===== src/rtl/muldiv_seq_if.sv =====
// Bus between the control unit / AU datapath and the iterative multiply-divide sequencer.
// The slave modport is the sequencer's view; the master modport is the surrounding datapath's.
interface muldiv_seq_if;
    logic        start;
    logic        op;
    logic [15:0] a;
    logic [15:0] b;
    logic        busy;
    logic        done;
    logic [15:0] res_hi;
    logic [15:0] res_lo;
    logic        div_by_zero;
    logic        au_own;
    logic [2:0]  au_opcode;
    logic [15:0] au_arg1;
    logic [15:0] au_arg2;
    logic [15:0] au_result;
    logic        au_carry;

    modport slave (
        input  start, op, a, b, au_result, au_carry,
        output busy, done, res_hi, res_lo, div_by_zero,
        output au_own, au_opcode, au_arg1, au_arg2
    );

    modport master (
        output start, op, a, b, au_result, au_carry,
        input  busy, done, res_hi, res_lo, div_by_zero,
        input  au_own, au_opcode, au_arg1, au_arg2
    );
endinterface


===== src/rtl/muldiv_seq.sv =====
// 16x16 unsigned multiply and 16/16 unsigned divide, one bit per cycle through the shared AU.
// r_hi/r_lo hold the partial product (MULU) or remainder/quotient (DIVU).
module muldiv_seq (
    input  logic         clk,
    input  logic         rst_n,
    muldiv_seq_if.slave  bus
);
    typedef enum logic [1:0] {
        S_IDLE = 2'd0,
        S_RUN  = 2'd1,
        S_DONE = 2'd2
    } state_t;

    localparam logic [2:0] AU_ADD = 3'b000;
    localparam logic [2:0] AU_SUB = 3'b001;

    state_t      r_state;
    state_t      w_state_next;
    logic        r_op;
    logic [15:0] r_b;
    logic [15:0] r_hi;
    logic [15:0] r_lo;
    logic [3:0]  r_cnt;
    logic [15:0] r_res_hi;
    logic [15:0] r_res_lo;
    logic        r_dbz;

    logic        w_accept;
    logic        w_dbz_start;
    logic        w_last;
    logic [15:0] w_s;
    logic [15:0] w_hi_next;
    logic [15:0] w_lo_next;

    assign w_accept    = (r_state != S_RUN) && bus.start;
    assign w_dbz_start = w_accept && bus.op && (bus.b == 16'd0);
    assign w_last      = (r_cnt == 4'd15);
    assign w_s         = {r_hi[14:0], r_lo[15]};

    always_ff @(posedge clk or negedge rst_n) begin
        if (!rst_n) begin
            r_state <= S_IDLE;
        end else begin
            r_state <= w_state_next;
        end
    end

    always_comb begin
        w_state_next = r_state;
        case (r_state)
            S_IDLE, S_DONE: begin
                if (w_accept) begin
                    w_state_next = w_dbz_start ? S_DONE : S_RUN;
                end else begin
                    w_state_next = S_IDLE;
                end
            end
            S_RUN: begin
                if (w_last) begin
                    w_state_next = S_DONE;
                end
            end
            default: w_state_next = S_IDLE;
        endcase
    end

    // AU drive and step results depend only on registers, never on start.
    always_comb begin
        bus.busy      = 1'b0;
        bus.done      = 1'b0;
        bus.au_own    = 1'b0;
        bus.au_opcode = AU_ADD;
        bus.au_arg1   = 16'd0;
        bus.au_arg2   = 16'd0;
        w_hi_next     = r_hi;
        w_lo_next     = r_lo;
        case (r_state)
            S_RUN: begin
                bus.busy   = 1'b1;
                bus.au_own = 1'b1;
                if (!r_op) begin
                    bus.au_opcode = AU_ADD;
                    bus.au_arg1   = r_hi;
                    bus.au_arg2   = r_lo[0] ? r_b : 16'd0;
                    w_hi_next     = {bus.au_carry, bus.au_result[15:1]};
                    w_lo_next     = {bus.au_result[0], r_lo[15:1]};
                end else begin
                    bus.au_opcode = AU_SUB;
                    bus.au_arg1   = w_s;
                    bus.au_arg2   = r_b;
                    // A set R[15] means the shifted remainder is 17 bits wide, so it always exceeds b.
                    if (r_hi[15] || !bus.au_carry) begin
                        w_hi_next = bus.au_result;
                        w_lo_next = {r_lo[14:0], 1'b1};
                    end else begin
                        w_hi_next = w_s;
                        w_lo_next = {r_lo[14:0], 1'b0};
                    end
                end
            end
            S_DONE:  bus.done = 1'b1;
            default: ;
        endcase
    end

    always_ff @(posedge clk or negedge rst_n) begin
        if (!rst_n) begin
            r_op     <= 1'b0;
            r_b      <= 16'd0;
            r_hi     <= 16'd0;
            r_lo     <= 16'd0;
            r_cnt    <= 4'd0;
            r_res_hi <= 16'd0;
            r_res_lo <= 16'd0;
            r_dbz    <= 1'b0;
        end else if (w_accept) begin
            r_op  <= bus.op;
            r_b   <= bus.b;
            r_cnt <= 4'd0;
            r_dbz <= w_dbz_start;
            if (w_dbz_start) begin
                r_res_hi <= bus.a;
                r_res_lo <= 16'hFFFF;
            end else begin
                r_hi <= 16'd0;
                r_lo <= bus.a;
            end
        end else if (r_state == S_RUN) begin
            r_hi  <= w_hi_next;
            r_lo  <= w_lo_next;
            r_cnt <= r_cnt + 4'd1;
            if (w_last) begin
                r_res_hi <= w_hi_next;
                r_res_lo <= w_lo_next;
            end
        end
    end

    assign bus.res_hi      = r_res_hi;
    assign bus.res_lo      = r_res_lo;
    assign bus.div_by_zero = r_dbz;
endmodule


===== src/flat_wrapper.sv =====
// flat-port wrapper written by rule: the top's interface ports become plain ports
module muldiv_seq_flat 
  (clk, rst_n, bus_start, bus_op, bus_a, bus_b, bus_au_result, bus_au_carry, bus_busy, bus_done, bus_res_hi, bus_res_lo, bus_div_by_zero, bus_au_own, bus_au_opcode, bus_au_arg1, bus_au_arg2);
  muldiv_seq_if bus_i ();
  input  logic clk;
  input  logic rst_n;
  input wire logic [$bits(bus_i.start)-1:0] bus_start;
  input wire logic [$bits(bus_i.op)-1:0] bus_op;
  input wire logic [$bits(bus_i.a)-1:0] bus_a;
  input wire logic [$bits(bus_i.b)-1:0] bus_b;
  input wire logic [$bits(bus_i.au_result)-1:0] bus_au_result;
  input wire logic [$bits(bus_i.au_carry)-1:0] bus_au_carry;
  output wire logic [$bits(bus_i.busy)-1:0] bus_busy;
  output wire logic [$bits(bus_i.done)-1:0] bus_done;
  output wire logic [$bits(bus_i.res_hi)-1:0] bus_res_hi;
  output wire logic [$bits(bus_i.res_lo)-1:0] bus_res_lo;
  output wire logic [$bits(bus_i.div_by_zero)-1:0] bus_div_by_zero;
  output wire logic [$bits(bus_i.au_own)-1:0] bus_au_own;
  output wire logic [$bits(bus_i.au_opcode)-1:0] bus_au_opcode;
  output wire logic [$bits(bus_i.au_arg1)-1:0] bus_au_arg1;
  output wire logic [$bits(bus_i.au_arg2)-1:0] bus_au_arg2;
  assign bus_i.start = bus_start;
  assign bus_i.op = bus_op;
  assign bus_i.a = bus_a;
  assign bus_i.b = bus_b;
  assign bus_i.au_result = bus_au_result;
  assign bus_i.au_carry = bus_au_carry;
  assign bus_busy = bus_i.busy;
  assign bus_done = bus_i.done;
  assign bus_res_hi = bus_i.res_hi;
  assign bus_res_lo = bus_i.res_lo;
  assign bus_div_by_zero = bus_i.div_by_zero;
  assign bus_au_own = bus_i.au_own;
  assign bus_au_opcode = bus_i.au_opcode;
  assign bus_au_arg1 = bus_i.au_arg1;
  assign bus_au_arg2 = bus_i.au_arg2;
  muldiv_seq u_core (.clk(clk), .rst_n(rst_n), .bus(bus_i));
endmodule

===== config.mk =====
export PLATFORM = ihp-sg13g2
export DESIGN_NAME = muldiv_seq_flat
export DESIGN_NICKNAME = d
export VERILOG_FILES = /design/src/rtl/muldiv_seq_if.sv /design/src/rtl/muldiv_seq.sv /design/src/flat_wrapper.sv
export SDC_FILE = /design/constraint.sdc
export NUM_CORES = 1
export LEC_CHECK = 0
export ABC_AREA = 1
export BUFFER_PORTS_ARGS = -buffer_cell sg13g2_buf_2
export CAP_MARGIN = 20
export CORE_MARGIN = 22
export CORE_UTILIZATION = 56
export CTS_CLUSTER_SIZE = 4
export DETAILED_ROUTE_END_ITERATION = 10
export GPL_TIMING_DRIVEN = 0
export PLACE_DENSITY_LB_ADDON = 0.05
export SYNTH_ARGS = -nofsm -noshare
export SYNTH_HDL_FRONTEND = slang
export SYNTH_SLANG_ARGS = --single-unit

===== constraint.sdc =====
create_clock -name clk -period 1.5 [get_ports clk]
set_clock_uncertainty 0.05 [all_clocks]
set_input_delay 0.075 -clock clk [delete_from_list [all_inputs] [get_ports clk]]
set_output_delay 0.075 -clock clk [all_outputs]
set_load 0.01 [all_outputs]

# Word level (Yosys, flattened, before mapping)
# Index checks and enable logic that the tools add are counted.
word_totals:
  reg_bits: 88
  in_bits: 53
  output_inout_bits: 71
classes:
  addsub: 1
  eq_ne: 7
  muxes: 33
  n_reduce_logical: 12
ops:
  columns: ["op", "n"]
  rows:
  - ["2-to-1 mux 16 bit", 22]
  - ["logical NOT 16 bit", 1]
  - ["2-to-1 mux 4 bit", 2]
  - ["2-to-1 mux 2 bit", 3]
  - ["adder 4 x 1 -> 4 bit (second input constant)", 1]
  - ["equality test 4 bit (second input constant)", 1]
  - ["2-to-1 mux 1 bit", 4]
  - ["!= test 2 x 1 -> 1 bit (second input constant)", 2]
  - ["!= test 2 bit (second input constant)", 2]
  - ["one-hot mux 2 bit (2 select lines)", 1]
  - ["nonzero test 2 bit", 2]
  - ["logical AND 1 bit", 3]
  - ["2-to-1 mux 3 bit", 1]
  - ["AND reduction 3 bit", 1]
  - ["equality test 2 x 1 -> 1 bit (second input constant)", 1]
  - ["equality test 2 bit (second input constant)", 1]
  - ["logical NOT 2 bit", 1]
  - ["AND reduction 2 bit", 1]
  - ["OR reduction 2 bit", 1]
  - ["logical NOT 1 bit", 1]
  - ["logical OR 1 bit", 1]

# Depth between registers and ports, before layout
# Gate-level depths: netlist (run 1).
logic_depth:
  word_depth: 7
  mapped_depth: 13
  depth_no_buf: 9

# Worst setup path before layout (run 1)
# OpenSTA, ideal clock, no wires.
synth_timing:
  path_kind: "reg2reg"
  startpoint: "register u_core.r_state[1]"
  endpoint: "register u_core.r_res_hi[12], in the netlist u_core.bus.res_hi[12]"
  setup_time_ns: 0.119
  arrival_time_ns: 1.085
  path_slack_ns: 0.246
  path_stages_with_launch: 14
  path_buffers: 4
  period_less_slack_ns: 1.254
  path_cell_list: "dfrbpq_1 inv_4 nand2_2 buf_8 nand2_2 buf_4 nor2_2 nand3_1 nand2_2 buf_8 nand2_2 buf_8 nand2_2 nand2_2"
synth_between:
  elab_chain_len: 6
synth_rtl:
  columns: ["item", "line_no", "rtl"]
  rows:
  - ["from (decl)", "muldiv_seq.sv:17", "state_t r_state;"]
  - ["from (signal assigned)", "muldiv_seq.sv:44", "r_state <= w_state_next;"]
  - ["!= test 2 x 1 -> 1 bit", "muldiv_seq.sv:35", "assign w_accept = (r_state != S_RUN) && bus.start;"]
  - ["logical AND 1 bit", "muldiv_seq.sv:35", null]
  - ["logical AND 1 bit (2 in a row)", "muldiv_seq.sv:36", "assign w_dbz_start = w_accept && bus.op && (bus.b == 16'd0);"]
  - ["!= test 2 bit (no source line)", null, null]
  - ["AND reduction 3 bit (no source line)", null, null]
  - ["to (signal assigned)", "muldiv_seq.sv:122", "r_res_hi <= bus.a;"]
  - ["to (signal assigned)", "muldiv_seq.sv:133", "r_res_hi <= w_hi_next;"]
  - ["to (decl)", "muldiv_seq.sv:24", "logic [15:0] r_res_hi;"]
# Parallel ways exist; a longest one is shown, timed or not.
# A chain may end at the register's enable or synchronous reset.

# Worst setup path after layout (run 1)
layout_timing:
  startpoint: "register u_core.r_state[1]"
  endpoint: "register u_core.r_lo[6]"
layout_between:
  elab_chain_len: 6
layout_rtl:
  columns: ["item", "line_no", "rtl"]
  rows:
  - ["!= test 2 x 1 -> 1 bit", "muldiv_seq.sv:35", null]
  - ["logical AND 1 bit", "muldiv_seq.sv:35", null]
  - ["logical AND 1 bit (2 in a row)", "muldiv_seq.sv:36", null]
  - ["!= test 2 bit (no source line)", null, null]
  - ["AND reduction 2 bit (no source line)", null, null]
  - ["to (signal assigned)", "muldiv_seq.sv:126", "r_lo <= bus.a;"]
  - ["to (signal assigned)", "muldiv_seq.sv:130", "r_lo <= w_lo_next;"]
  - ["to (decl)", "muldiv_seq.sv:22", "logic [15:0] r_lo;"]
# Parallel ways exist; a longest one is shown, timed or not.

==> results_dict.tcl, run 1 <==
set metrics [dict create \
    grt_max_degree 17 \
    io-pin-count 124 \
    taps 0 \
    ys_types 24 \
    cts_root_buf "buf_4" \
    critPathKind "flip-flop to flip-flop" \
    antenna_left 0 \
    fin_crit_sh_pct 98.1 \
    antenna_cells 0 \
    fill_cells 668 \
    route.vias.total 5551 \
    crit_path_start_kind "flip-flop" \
    design.core.area_um2 16000 \
    firstDrtPassIters 4 \
    hpwl_um 19600 \
    grt_use_total_pct 11.9 \
    synth-seq-area-share_pct 46.7 \
    die_height_um 172 \
    clk_pin_slew_ns 0.04 \
    violations "fanout limit" \
    synth_top_area_share_pct 46.7 \
    start_util_pct 57.7 \
    power_density_nw_per_um2 971 \
    drv_slew 0 \
    num-nets-final 971 \
    port_buffers 121 \
    fin_ws_ns 0.0281 \
    grt-ovfl-total 0 \
    clock.fmax_ghz 0.679 \
    reg2regPathDepth 15 \
    yosysTopAreaCell "dfrbpq_1" \
    chipWidth_um 172 \
    switching_power_mw 4.15 \
    clkPwrFrac_pct 11.8 \
    finalSetupTns_ns 0 \
    drv_fanout 1 \
    first_global_vias 5414 \
    crit_arrival_ns 1.62 \
    drc_errors 0 \
    clock_sinks 88 \
    first_iter_violations 429 \
    yosys_warnings 1 \
    syn_to_final_growth_pct 37.2 \
    p_total_mw 12.3 \
    ctsLongestPathBuffers 2 \
    rsz0062_at_grt "yes" \
    setup_viol 0 \
    synth-seq-cells 88 \
    tritoncts "done" \
    combPwrFrac_pct 45.9 \
    antenna_found_initial 0 \
    whs_ns 0.0155 \
    hold_class "primary input to async pin" \
    die-area_um2 29700 \
    maxCapViolations 0 \
    postSynthCellCount 662 \
    crit_required_ns 1.64 \
    tightestPinTransition_ns 0.279 \
    vdd_drop_max_mv 10.8 \
    syn_area_per_cell_um2 13.9 \
    rrSetupSlack_ns 0.03 \
    syn_area_um2 9230 \
    dp_worst_setup_slack_ns -0.613 \
    clock_latency_ns 0.33 \
    crit_path_end_kind "flip-flop" \
    grt_first_pass_wirelength_um 39000 \
    final_cell_mix "149 x nand2_1, 132 x buf_2, 84 x dfrbpq_1, 63 x inv_1, 61 x o21ai_1" \
    wl_um 26200 \
    status "complete, but fails checks" \
    layout-drive-gt1-share_pct 31.8 \
    final_core_util_pct 79.2 \
    finalHoldViolations 0 \
    layout_commonest_cell "nand2_1" \
    rows 33 \
    power_frac_seq_pct 42.3 \
    period_needed_ns 1.47 \
    cellLeakagePower_nw 321 \
    slew-limit-headroom_pct 88.9 \
    viasPerCell 6.01 \
    netSwitchingFraction_pct 33.8 \
    critPathMaxFanout 8 \
    synthTopCellsByArea "dfrbpq_1 47%, nand2_1 13%, o21ai_1 6.0%, nand2_2 5.1%, nor2_1 4.7%" \
    timing.rr.end "u_core.r_lo[6]$_DFFE_PN0P_" \
    ctsHtreeMaxLevel 4 \
    cts_buffers 17 \
    wl_per_cell_um 28.3 \
    cellInternalPower_mw 8.14 \
    reg2reg_from "u_core.r_state[1]$_DFFE_PN0P_" \
    gp_congestion 0.555 \
]
## per-stage QoR
| step | cells | area [um2] |
|---|---|---|
| 3_5_place_dp | 839 | 10700 |
| 4_1_cts | 915 | 12400 |
| 5_1_grt | 924 | 12700 |
| 3_3_place_gp | 784 | 10300 |
| 6_report | 924 | 12700 |
| 2_1_floorplan | 663 | 9240 |
## synthesized netlist by cell type (all sizes together)
master	instances
a21oi	46
and2	15
and3	1
buf	43
dfrbpq	88
inv	58
mux2	6
nand2	203
nand2b	9
nand3	35
nor2	63
nor2b	8
nor3	25
o21ai	61
tielo	1
## routing by layer
metal | vias up | routed length (um) | GRT usage, %
Metal5 | - | 0 | 0
Metal4 | 0 | 1740 | 0.627
Metal3 | 261 | 10900 | 17.4
Metal2 | 2605 | 13600 | 31.5
Metal1 | 2685 | - | -
## cell families (layout without fill, tap and decap cells)
group / count (synthesis) / count (layout) / share of synthesized area, %
and+or+nand+nor: 359 / 359 / 31.9
AOI/OAI and AO/OA: 107 / 107 / 11.4
buffers and inverters: 101 / 362 / 8.69
DFF: 88 / 88 / 46.7
muxes: 6 / 6 / 1.18
other: 1 / 2 / 0.0786
## power groups by stage
stage                     Combinational [mW]  Clock [mW]  Sequential [mW]
after floorplan                         2.88           0             5.17
after global placement                  4.49           0             5.16
after detailed placement                4.78           0             5.19
after CTS                               5.39        1.46             5.17
after global routing                    6.12        1.54             5.27
final                                   5.65        1.45             5.20
## worst max-delay path, cell delays in order, from the launching register on
cell	delay [ns]
dfrbpq_2	0.20
inv_4	0.03
nand2_2	0.04
nand2_2	0.06
buf_8	0.09
buf_16	0.08
nor2_2	0.05
nand3_1	0.09
buf_4	0.10
buf_2	0.08
nand2_2	0.05
buf_8	0.10
buf_4	0.10
buf_8	0.08
nand2_1	0.06
o21ai_1	0.06
## repair_timing
item | 4_1_cts | 5_1_grt
endpoints found under the hold margin | 43 | 1
endpoints found under the setup margin | 117 | 94
resized for setup | 100 | 34
hold buffers | 42 | 1
setup buffers | 12 | 11
pin swaps | 5 | 7
## area by class of cell
type / instances / area [um2] / area share (%)
Buffer: 39 / 510 / 4.03
Clock buffer: 17 / 392 / 3.10
Clock inverter: 8 / 43.5 / 0.344
Inverter: 58 / 336 / 2.65
Multi-Input combinational cell: 472 / 4230 / 33.4
Sequential cell: 88 / 4320 / 34.1
Tie cell: 2 / 14.5 / 0.115
Timing Repair Buffer: 240 / 2810 / 22.2
## worst max-delay path by stage
stage,startpoint,endpoint,slack [ns],cells past startpoint
final,u_core.r_state[1]$_DFFE_PN0P_,u_core.r_lo[6]$_DFFE_PN0P_,0.03,15
after global routing,u_core.r_state[1]$_DFFE_PN0P_,u_core.r_lo[6]$_DFFE_PN0P_,-0.08,15
after CTS,u_core.r_state[0]$_DFFE_PN0P_,u_core.r_b[10]$_DFFE_PN0P_,0.0009,12
after detailed placement,u_core.r_state[1]$_DFFE_PN0P_,u_core.bus.res_hi[13]$_DFFE_PN0P_,-0.61,16
after global placement,u_core.r_state[1]$_DFFE_PN0P_,u_core.bus.res_hi[12]$_DFFE_PN0P_,-0.02,13
after floorplan,u_core.r_state[1]$_DFFE_PN0P_,u_core.bus.res_hi[12]$_DFFE_PN0P_,0.25,13
## registers in the layout, summed over array words and instances (netlist names)
| register | flops |
|---|---|
| u_core.bus.res_hi | 16 |
| u_core.r_op | 1 |
| u_core.r_state | 2 |
| u_core.r_b | 16 |
| u_core.bus.div_by_zero | 1 |
| u_core.bus.res_lo | 16 |
| u_core.r_lo | 16 |
| u_core.r_cnt | 4 |
| u_core.r_hi | 16 |
No activity file was read; power rests on OpenSTA's default activity.
==> run 2, diff against run 1 <==
--- a/config.mk
+++ b/config.mk
@@ -8,12 +8,15 @@
 export ABC_AREA = 1
 export BUFFER_PORTS_ARGS = -buffer_cell sg13g2_buf_2
 export CAP_MARGIN = 20
+export CELL_PAD_IN_SITES_DETAIL_PLACEMENT = 1
+export CELL_PAD_IN_SITES_GLOBAL_PLACEMENT = 2
 export CORE_MARGIN = 22
-export CORE_UTILIZATION = 56
+export CORE_UTILIZATION = 34
 export CTS_CLUSTER_SIZE = 4
 export DETAILED_ROUTE_END_ITERATION = 10
 export GPL_TIMING_DRIVEN = 0
 export PLACE_DENSITY_LB_ADDON = 0.05
+export RECOVER_POWER = 25
 export SYNTH_ARGS = -nofsm -noshare
 export SYNTH_HDL_FRONTEND = slang
 export SYNTH_SLANG_ARGS = --single-unit
==> results_dict.tcl, run 2 (synthesis results as in run 1) <==
set metrics [dict create \
    die-area_um2 43600 \
    drv_slew 0 \
    layout_commonest_cell "nand2_1" \
    cellLeakagePower_nw 882 \
    first_global_vias 5670 \
    crit_required_ns 1.64 \
    power_density_nw_per_um2 1040 \
    cts_root_buf "buf_8" \
    wl_um 29500 \
    period_needed_ns 1.47 \
    antenna_cells 0 \
    first_iter_violations 224 \
    stdcell_count 923 \
    firstDrtPassIters 5 \
    hold_start "bus_au_result[1]" \
    die_height_um 209 \
    tightestPinTransition_ns 0.307 \
    startpoint "u_core.r_state[1]$_DFFE_PN0P_" \
    drc_errors 0 \
    critPathKind "flip-flop to flip-flop" \
    drv_fanout 1 \
    viasPerCell 5.60 \
    critPathMaxFanout 8 \
    place_inst 839 \
    cts_buffers 17 \
    hpwl_um 23500 \
    ctsLongestPathBuffers 2 \
    start_util_pct 34.5 \
    violations "fanout limit" \
    maxCapViolations 0 \
    port_buffers 121 \
    fin_crit_sh_pct 97.8 \
    gp_congestion 0.546 \
    design.core.area_um2 26800 \
    reg2reg_from "u_core.r_state[1]$_DFFE_PN0P_" \
    finalHoldViolations 0 \
    clock_sinks 88 \
    syn_to_final_growth_pct 40.8 \
    antenna_left 0 \
    crit_path_end_kind "flip-flop" \
    clkPwrFrac_pct 17.8 \
    finalSetupTns_ns 0 \
    setup_viol 0 \
    rsz0062_at_grt "yes" \
    clock.fmax_ghz 0.682 \
    wl_per_cell_um 32.0 \
    crit_path_start_kind "flip-flop" \
    antenna_found_initial 0 \
    route.vias.total 5165 \
    slew-limit-headroom_pct 87.8 \
    wl_metal4_um 416 \
    crit_arrival_ns 1.61 \
    final_cell_mix "156 x nand2_1, 121 x buf_2, 85 x dfrbpq_1, 77 x buf_1, 63 x inv_1" \
    combPwrFrac_pct 43.9 \
    wl_metal3_um 13100 \
    status "complete, but fails checks" \
    final_area_um2 13000 \
    grt_use_total_pct 9.09 \
    tritoncts "done" \
    wl_metal2_um 16000 \
    layout-drive-gt1-share_pct 30.6 \
    grt-ovfl-total 0 \
    chipWidth_um 209 \
    cellInternalPower_mw 9.12 \
    clk_pin_slew_ns 0.03 \
    vdd_drop_max_mv 13.6 \
    hold_class "primary input to flip-flop" \
    switching_power_mw 4.40 \
    clock_latency_ns 0.31 \
    io-pin-count 124 \
    fill_cells 1866 \
    grt_first_pass_wirelength_um 42900 \
    netSwitchingFraction_pct 32.6 \
    ctsHtreeMaxLevel 4 \
    power_frac_seq_pct 38.3 \
    place_area_um2 10700 \
    rows 43 \
    taps 0 \
    num-nets-final 970 \
    grt_max_degree 17 \
]
-- run 2: final timing paths --
path,endpoint,cells past startpoint,slack (ns)
setup / recovery,u_core.bus.res_lo[14]$_DFFE_PN0P_,12,0.03
hold / removal,u_core.r_hi[0]$_DFFE_PN0P_,4,0.01
setup reg to reg,u_core.bus.res_lo[14]$_DFFE_PN0P_,12,0.03
hold reg to reg,u_core.bus.res_lo[0]$_DFFE_PN0P_,2,0.24
max in group asynchronous,u_core.bus.res_lo[13]$_DFFE_PN0P_,5,0.52
min in group asynchronous,u_core.r_hi[4]$_DFFE_PN0P_,2,0.08
-- run 2: worst max-delay path, cell delays in order, from the launching register on --
cell and delay, ns:
dfrbpq_2 0.20, buf_1 0.08, nor2_2 0.09, buf_8 0.10, nor2_1 0.06, nor2_2 0.13
buf_4 0.13, buf_4 0.12, inv_2 0.07, buf_4 0.09, buf_4 0.10, nor3_2 0.09
a21oi_2 0.04
-- run 2: area by class of cell --
class | instances | area (um2) | area share (%)
inverters | 58 | 336 | 2.58
repair buffers | 237 | 2750 | 21.2
clock inverters | 8 | 43.5 | 0.335
tie cells | 2 | 14.5 | 0.112
multi-input cells | 472 | 4210 | 32.4
plain buffers | 41 | 573 | 4.41
flip-flops and latches | 88 | 4320 | 33.2
clock buffers | 17 | 749 | 5.76
-- run 2: power groups by stage --
stage | Clock [mW] | Combinational [mW] | Sequential, mW
floorplan | 0 | 2.88 | 5.17
global placement | 0 | 4.72 | 5.18
detailed placement | 0 | 5.01 | 5.20
CTS | 2.43 | 5.57 | 5.18
global route | 2.53 | 6.55 | 5.27
finish | 2.41 | 5.94 | 5.18
-- run 2: per-layer routing --
metal	vias to the layer above	part of all wire, %	GRT usage, %
Metal1	2691	-	-
Metal3	53	44	14.5
Metal5	-	0	0
Metal4	0	1.4	0.0825
Metal2	2421	54	22.6
-- run 2: through the flow --
step	power, mW	hold slack, ns	utilization (%)	setup WS [ns]
3_3_place_gp	9.90	0.200	38.6	-0.126
2_1_floorplan	8.05	0.122	-	0.246
3_5_place_dp	10.2	0.204	40.1	-0.769
4_1_cts	13.2	0.000836	46.6	0.00410
6_report	13.5	0.0138	48.6	0.0334
5_1_grt	14.3	0.00120	48.6	-0.0678
-- run 2: timing repair --
action,CTS,global route
resized for setup,102,46
endpoints found under the setup margin,118,102
setup buffers,17,22
pin swaps,8,8
endpoints found under the hold margin,25,0
hold buffers,24,0
==> run 3, diff against run 2 <==
--- a/config.mk
+++ b/config.mk
@@ -8,7 +8,7 @@
 export ABC_AREA = 1
 export BUFFER_PORTS_ARGS = -buffer_cell sg13g2_buf_2
 export CAP_MARGIN = 20
-export CELL_PAD_IN_SITES_DETAIL_PLACEMENT = 1
+export CELL_PAD_IN_SITES_DETAIL_PLACEMENT = 2
 export CELL_PAD_IN_SITES_GLOBAL_PLACEMENT = 2
 export CORE_MARGIN = 22
 export CORE_UTILIZATION = 34
==> results_dict.tcl, run 3 (synthesis results as in run 1) <==
set metrics [dict create \
    status "complete, but fails checks" \
    violations "fanout limit" \
    timing.rr.end "u_core.bus.res_hi[8]$_DFFE_PN0P_" \
    viasPerCell 5.77 \
    crit_slowest_cell "dfrbpq_2" \
    cpMostUsedCell "buf_8" \
    clk_pin_slew_ns 0.03 \
    first_global_vias 5794 \
    wl_metal2_um 16800 \
    critPathMaxFanout 8 \
    hold_class "primary input to flip-flop" \
    cts_buffers 17 \
    netSwitchingFraction_pct 32.9 \
    ctsLongestPathBuffers 2 \
    crit_path_start_kind "flip-flop" \
    drv_fanout 1 \
    grt_first_pass_wirelength_um 45200 \
    ctsHtreeMaxLevel 4 \
    crit_path_end_kind "flip-flop" \
    firstDrtPassIters 4 \
    reg2regPathDepth 13 \
    rrSetupSlack_ns 0.04 \
    tritoncts "done" \
    wl_metal3_um 13500 \
    crit_required_ns 1.63 \
    final_cell_mix "151 x nand2_1, 110 x buf_2, 84 x dfrbpq_1, 78 x buf_1, 62 x inv_1" \
    maxCapViolations 0 \
    crit_arrival_ns 1.59 \
    antenna_cells 0 \
    gp_congestion 0.546 \
    wl_metal4_um 581 \
    clkPwrFrac_pct 17.7 \
    route.vias.total 5249 \
    first_iter_violations 183 \
    slew-limit-headroom_pct 88.0 \
    switching_power_mw 4.47 \
    wl_per_cell_um 33.9 \
    critPathKind "flip-flop to flip-flop" \
    reg2reg_from "u_core.r_state[1]$_DFFE_PN0P_" \
    setup_viol 0 \
    p_total_mw 13.6 \
    cp-endpoint "u_core.bus.res_hi[8]$_DFFE_PN0P_" \
    port_buffers 121 \
    cellLeakagePower_nw 945 \
    antenna_left 0 \
    die_height_um 209 \
    power_density_nw_per_um2 1050 \
    critPathMaxStageDelay_ns 0.20 \
    grt_max_degree 17 \
    io-pin-count 124 \
    grt-ovfl-total 0 \
    clock_latency_ns 0.30 \
    drv_slew 0 \
    power_frac_seq_pct 38.3 \
    period_needed_ns 1.46 \
    antenna_found_initial 0 \
    design.core.area_um2 26800 \
    hpwl_um 24400 \
    num-nets-final 957 \
    layout-drive-gt1-share_pct 30.5 \
    start_util_pct 34.5 \
    cts_root_buf "buf_8" \
    vdd_drop_max_mv 17.9 \
    taps 0 \
    cellInternalPower_mw 9.12 \
    fill_cells 1759 \
    startpoint "u_core.r_state[1]$_DFFE_PN0P_" \
    tightestPinTransition_ns 0.302 \
    syn_to_final_growth_pct 40.7 \
    combPwrFrac_pct 44.0 \
    rsz0062_at_grt "yes" \
    grt_use_total_pct 9.59 \
    rows 43 \
    finalSetupTns_ns 0 \
    clock_sinks 88 \
    stdcell_count 910 \
    chipWidth_um 209 \
    drc_errors 0 \
    wl_um 30800 \
    fin_crit_sh_pct 97.3 \
    clock.fmax_ghz 0.685 \
    finalHoldViolations 0 \
    die-area_um2 43600 \
    place_inst 839 \
    layout_commonest_cell "nand2_1" \
    path_cells "buf_2 > nor2_2 > buf_8 > nor2b_2 > buf_8 > buf_8 > nor2_2 > buf_4 > buf_8 > nand2_2 > nand3_1 > nand3_1 > nand2_2" \
]
-- run 3: cell count changes in the layout (fill, tap and decap cells not counted), moves of 2 or more --
cell / previous run / this run
dlygate4sd3_1: 24 / 21
buf_16: 21 / 23
nand2_2: 47 / 52
nor2_1: 55 / 53
nand2_1: 156 / 151
nor2_2: 8 / 10
a21oi_2: 19 / 17
buf_4: 17 / 9
buf_8: 35 / 41
a21oi_1: 27 / 29
buf_2: 121 / 110
-- run 3: power by group through the flow --
stage	registers [mW]	logic, mW	clock network [mW]
after detailed placement	5.21	5.05	0
after floorplan	5.17	2.88	0
final	5.20	5.98	2.41
after global placement	5.18	4.72	0
after global routing	5.29	6.59	2.53
after CTS	5.19	5.65	2.44
-- run 3: repair_timing --
| action | CTS | global route |
|---|---|---|
| hold buffers | 19 | 2 |
| gates resized for setup | 105 | 61 |
| endpoints found under the setup margin | 118 | 103 |
| hold endpoints to repair | 20 | 2 |
| setup buffers | 19 | 13 |
| pin swaps | 7 | 10 |
-- run 3: through the flow --
step                      utilization [%]  instance area, um2  setup slack, ns  hold slack (ns)
final                                48.5               13000           0.0407           0.0204
after CTS                            46.5               12500          0.00382        0.0000935
after global placement               38.6               10300           -0.126            0.200
after floorplan                         -                9240            0.246            0.122
after global routing                 48.5               13000          -0.0623          0.00692
after detailed placement             40.1               10700           -0.745            0.204
-- run 3: routing by layer --
metal | part of all wire [%] | track usage (%) | vias to the layer above
Metal5 | 0 | 0 | -
Metal4 | 1.9 | 0.0825 | 0
Metal3 | 44 | 15.0 | 70
Metal2 | 54 | 24.3 | 2520
Metal1 | - | - | 2659
-- run 3: worst max-delay path: cells and delay by family (launching register included) --
family / cells / cell delay, ns
DFF: 1 / 0.20
and+or+nand+nor: 7 / 0.52
buffers and inverters: 6 / 0.56
-- run 3: worst min path at each step --
| stage | endpoint | startpoint | cells past startpoint | slack [ns] |
|---|---|---|---|---|
| floorplan | u_core.bus.div_by_zero$_DFFE_PN0P_ | rst_n | 0 | 0.12 |
| global placement | u_core.r_b[7]$_DFFE_PN0P_ | bus_b[7] | 3 | 0.20 |
| detailed placement | u_core.r_b[5]$_DFFE_PN0P_ | bus_b[5] | 3 | 0.20 |
| CTS | u_core.r_hi[11]$_DFFE_PN0P_ | bus_au_result[12] | 4 | 0.00009 |
| global route | u_core.r_hi[8]$_DFFE_PN0P_ | bus_au_result[9] | 4 | 0.007 |
| finish | u_core.r_hi[14]$_DFFE_PN0P_ | bus_au_result[15] | 4 | 0.02 |
-- run 3: final cells by class --
type,instances,area (um2),area share (%)
Buffer,40,622,4.79
Clock buffer,17,749,5.77
Clock inverter,8,43.5,0.335
Inverter,58,330,2.54
Multi-Input combinational cell,472,4230,32.6
Sequential cell,88,4320,33.3
Tie cell,2,14.5,0.112
Timing Repair Buffer,225,2680,20.6
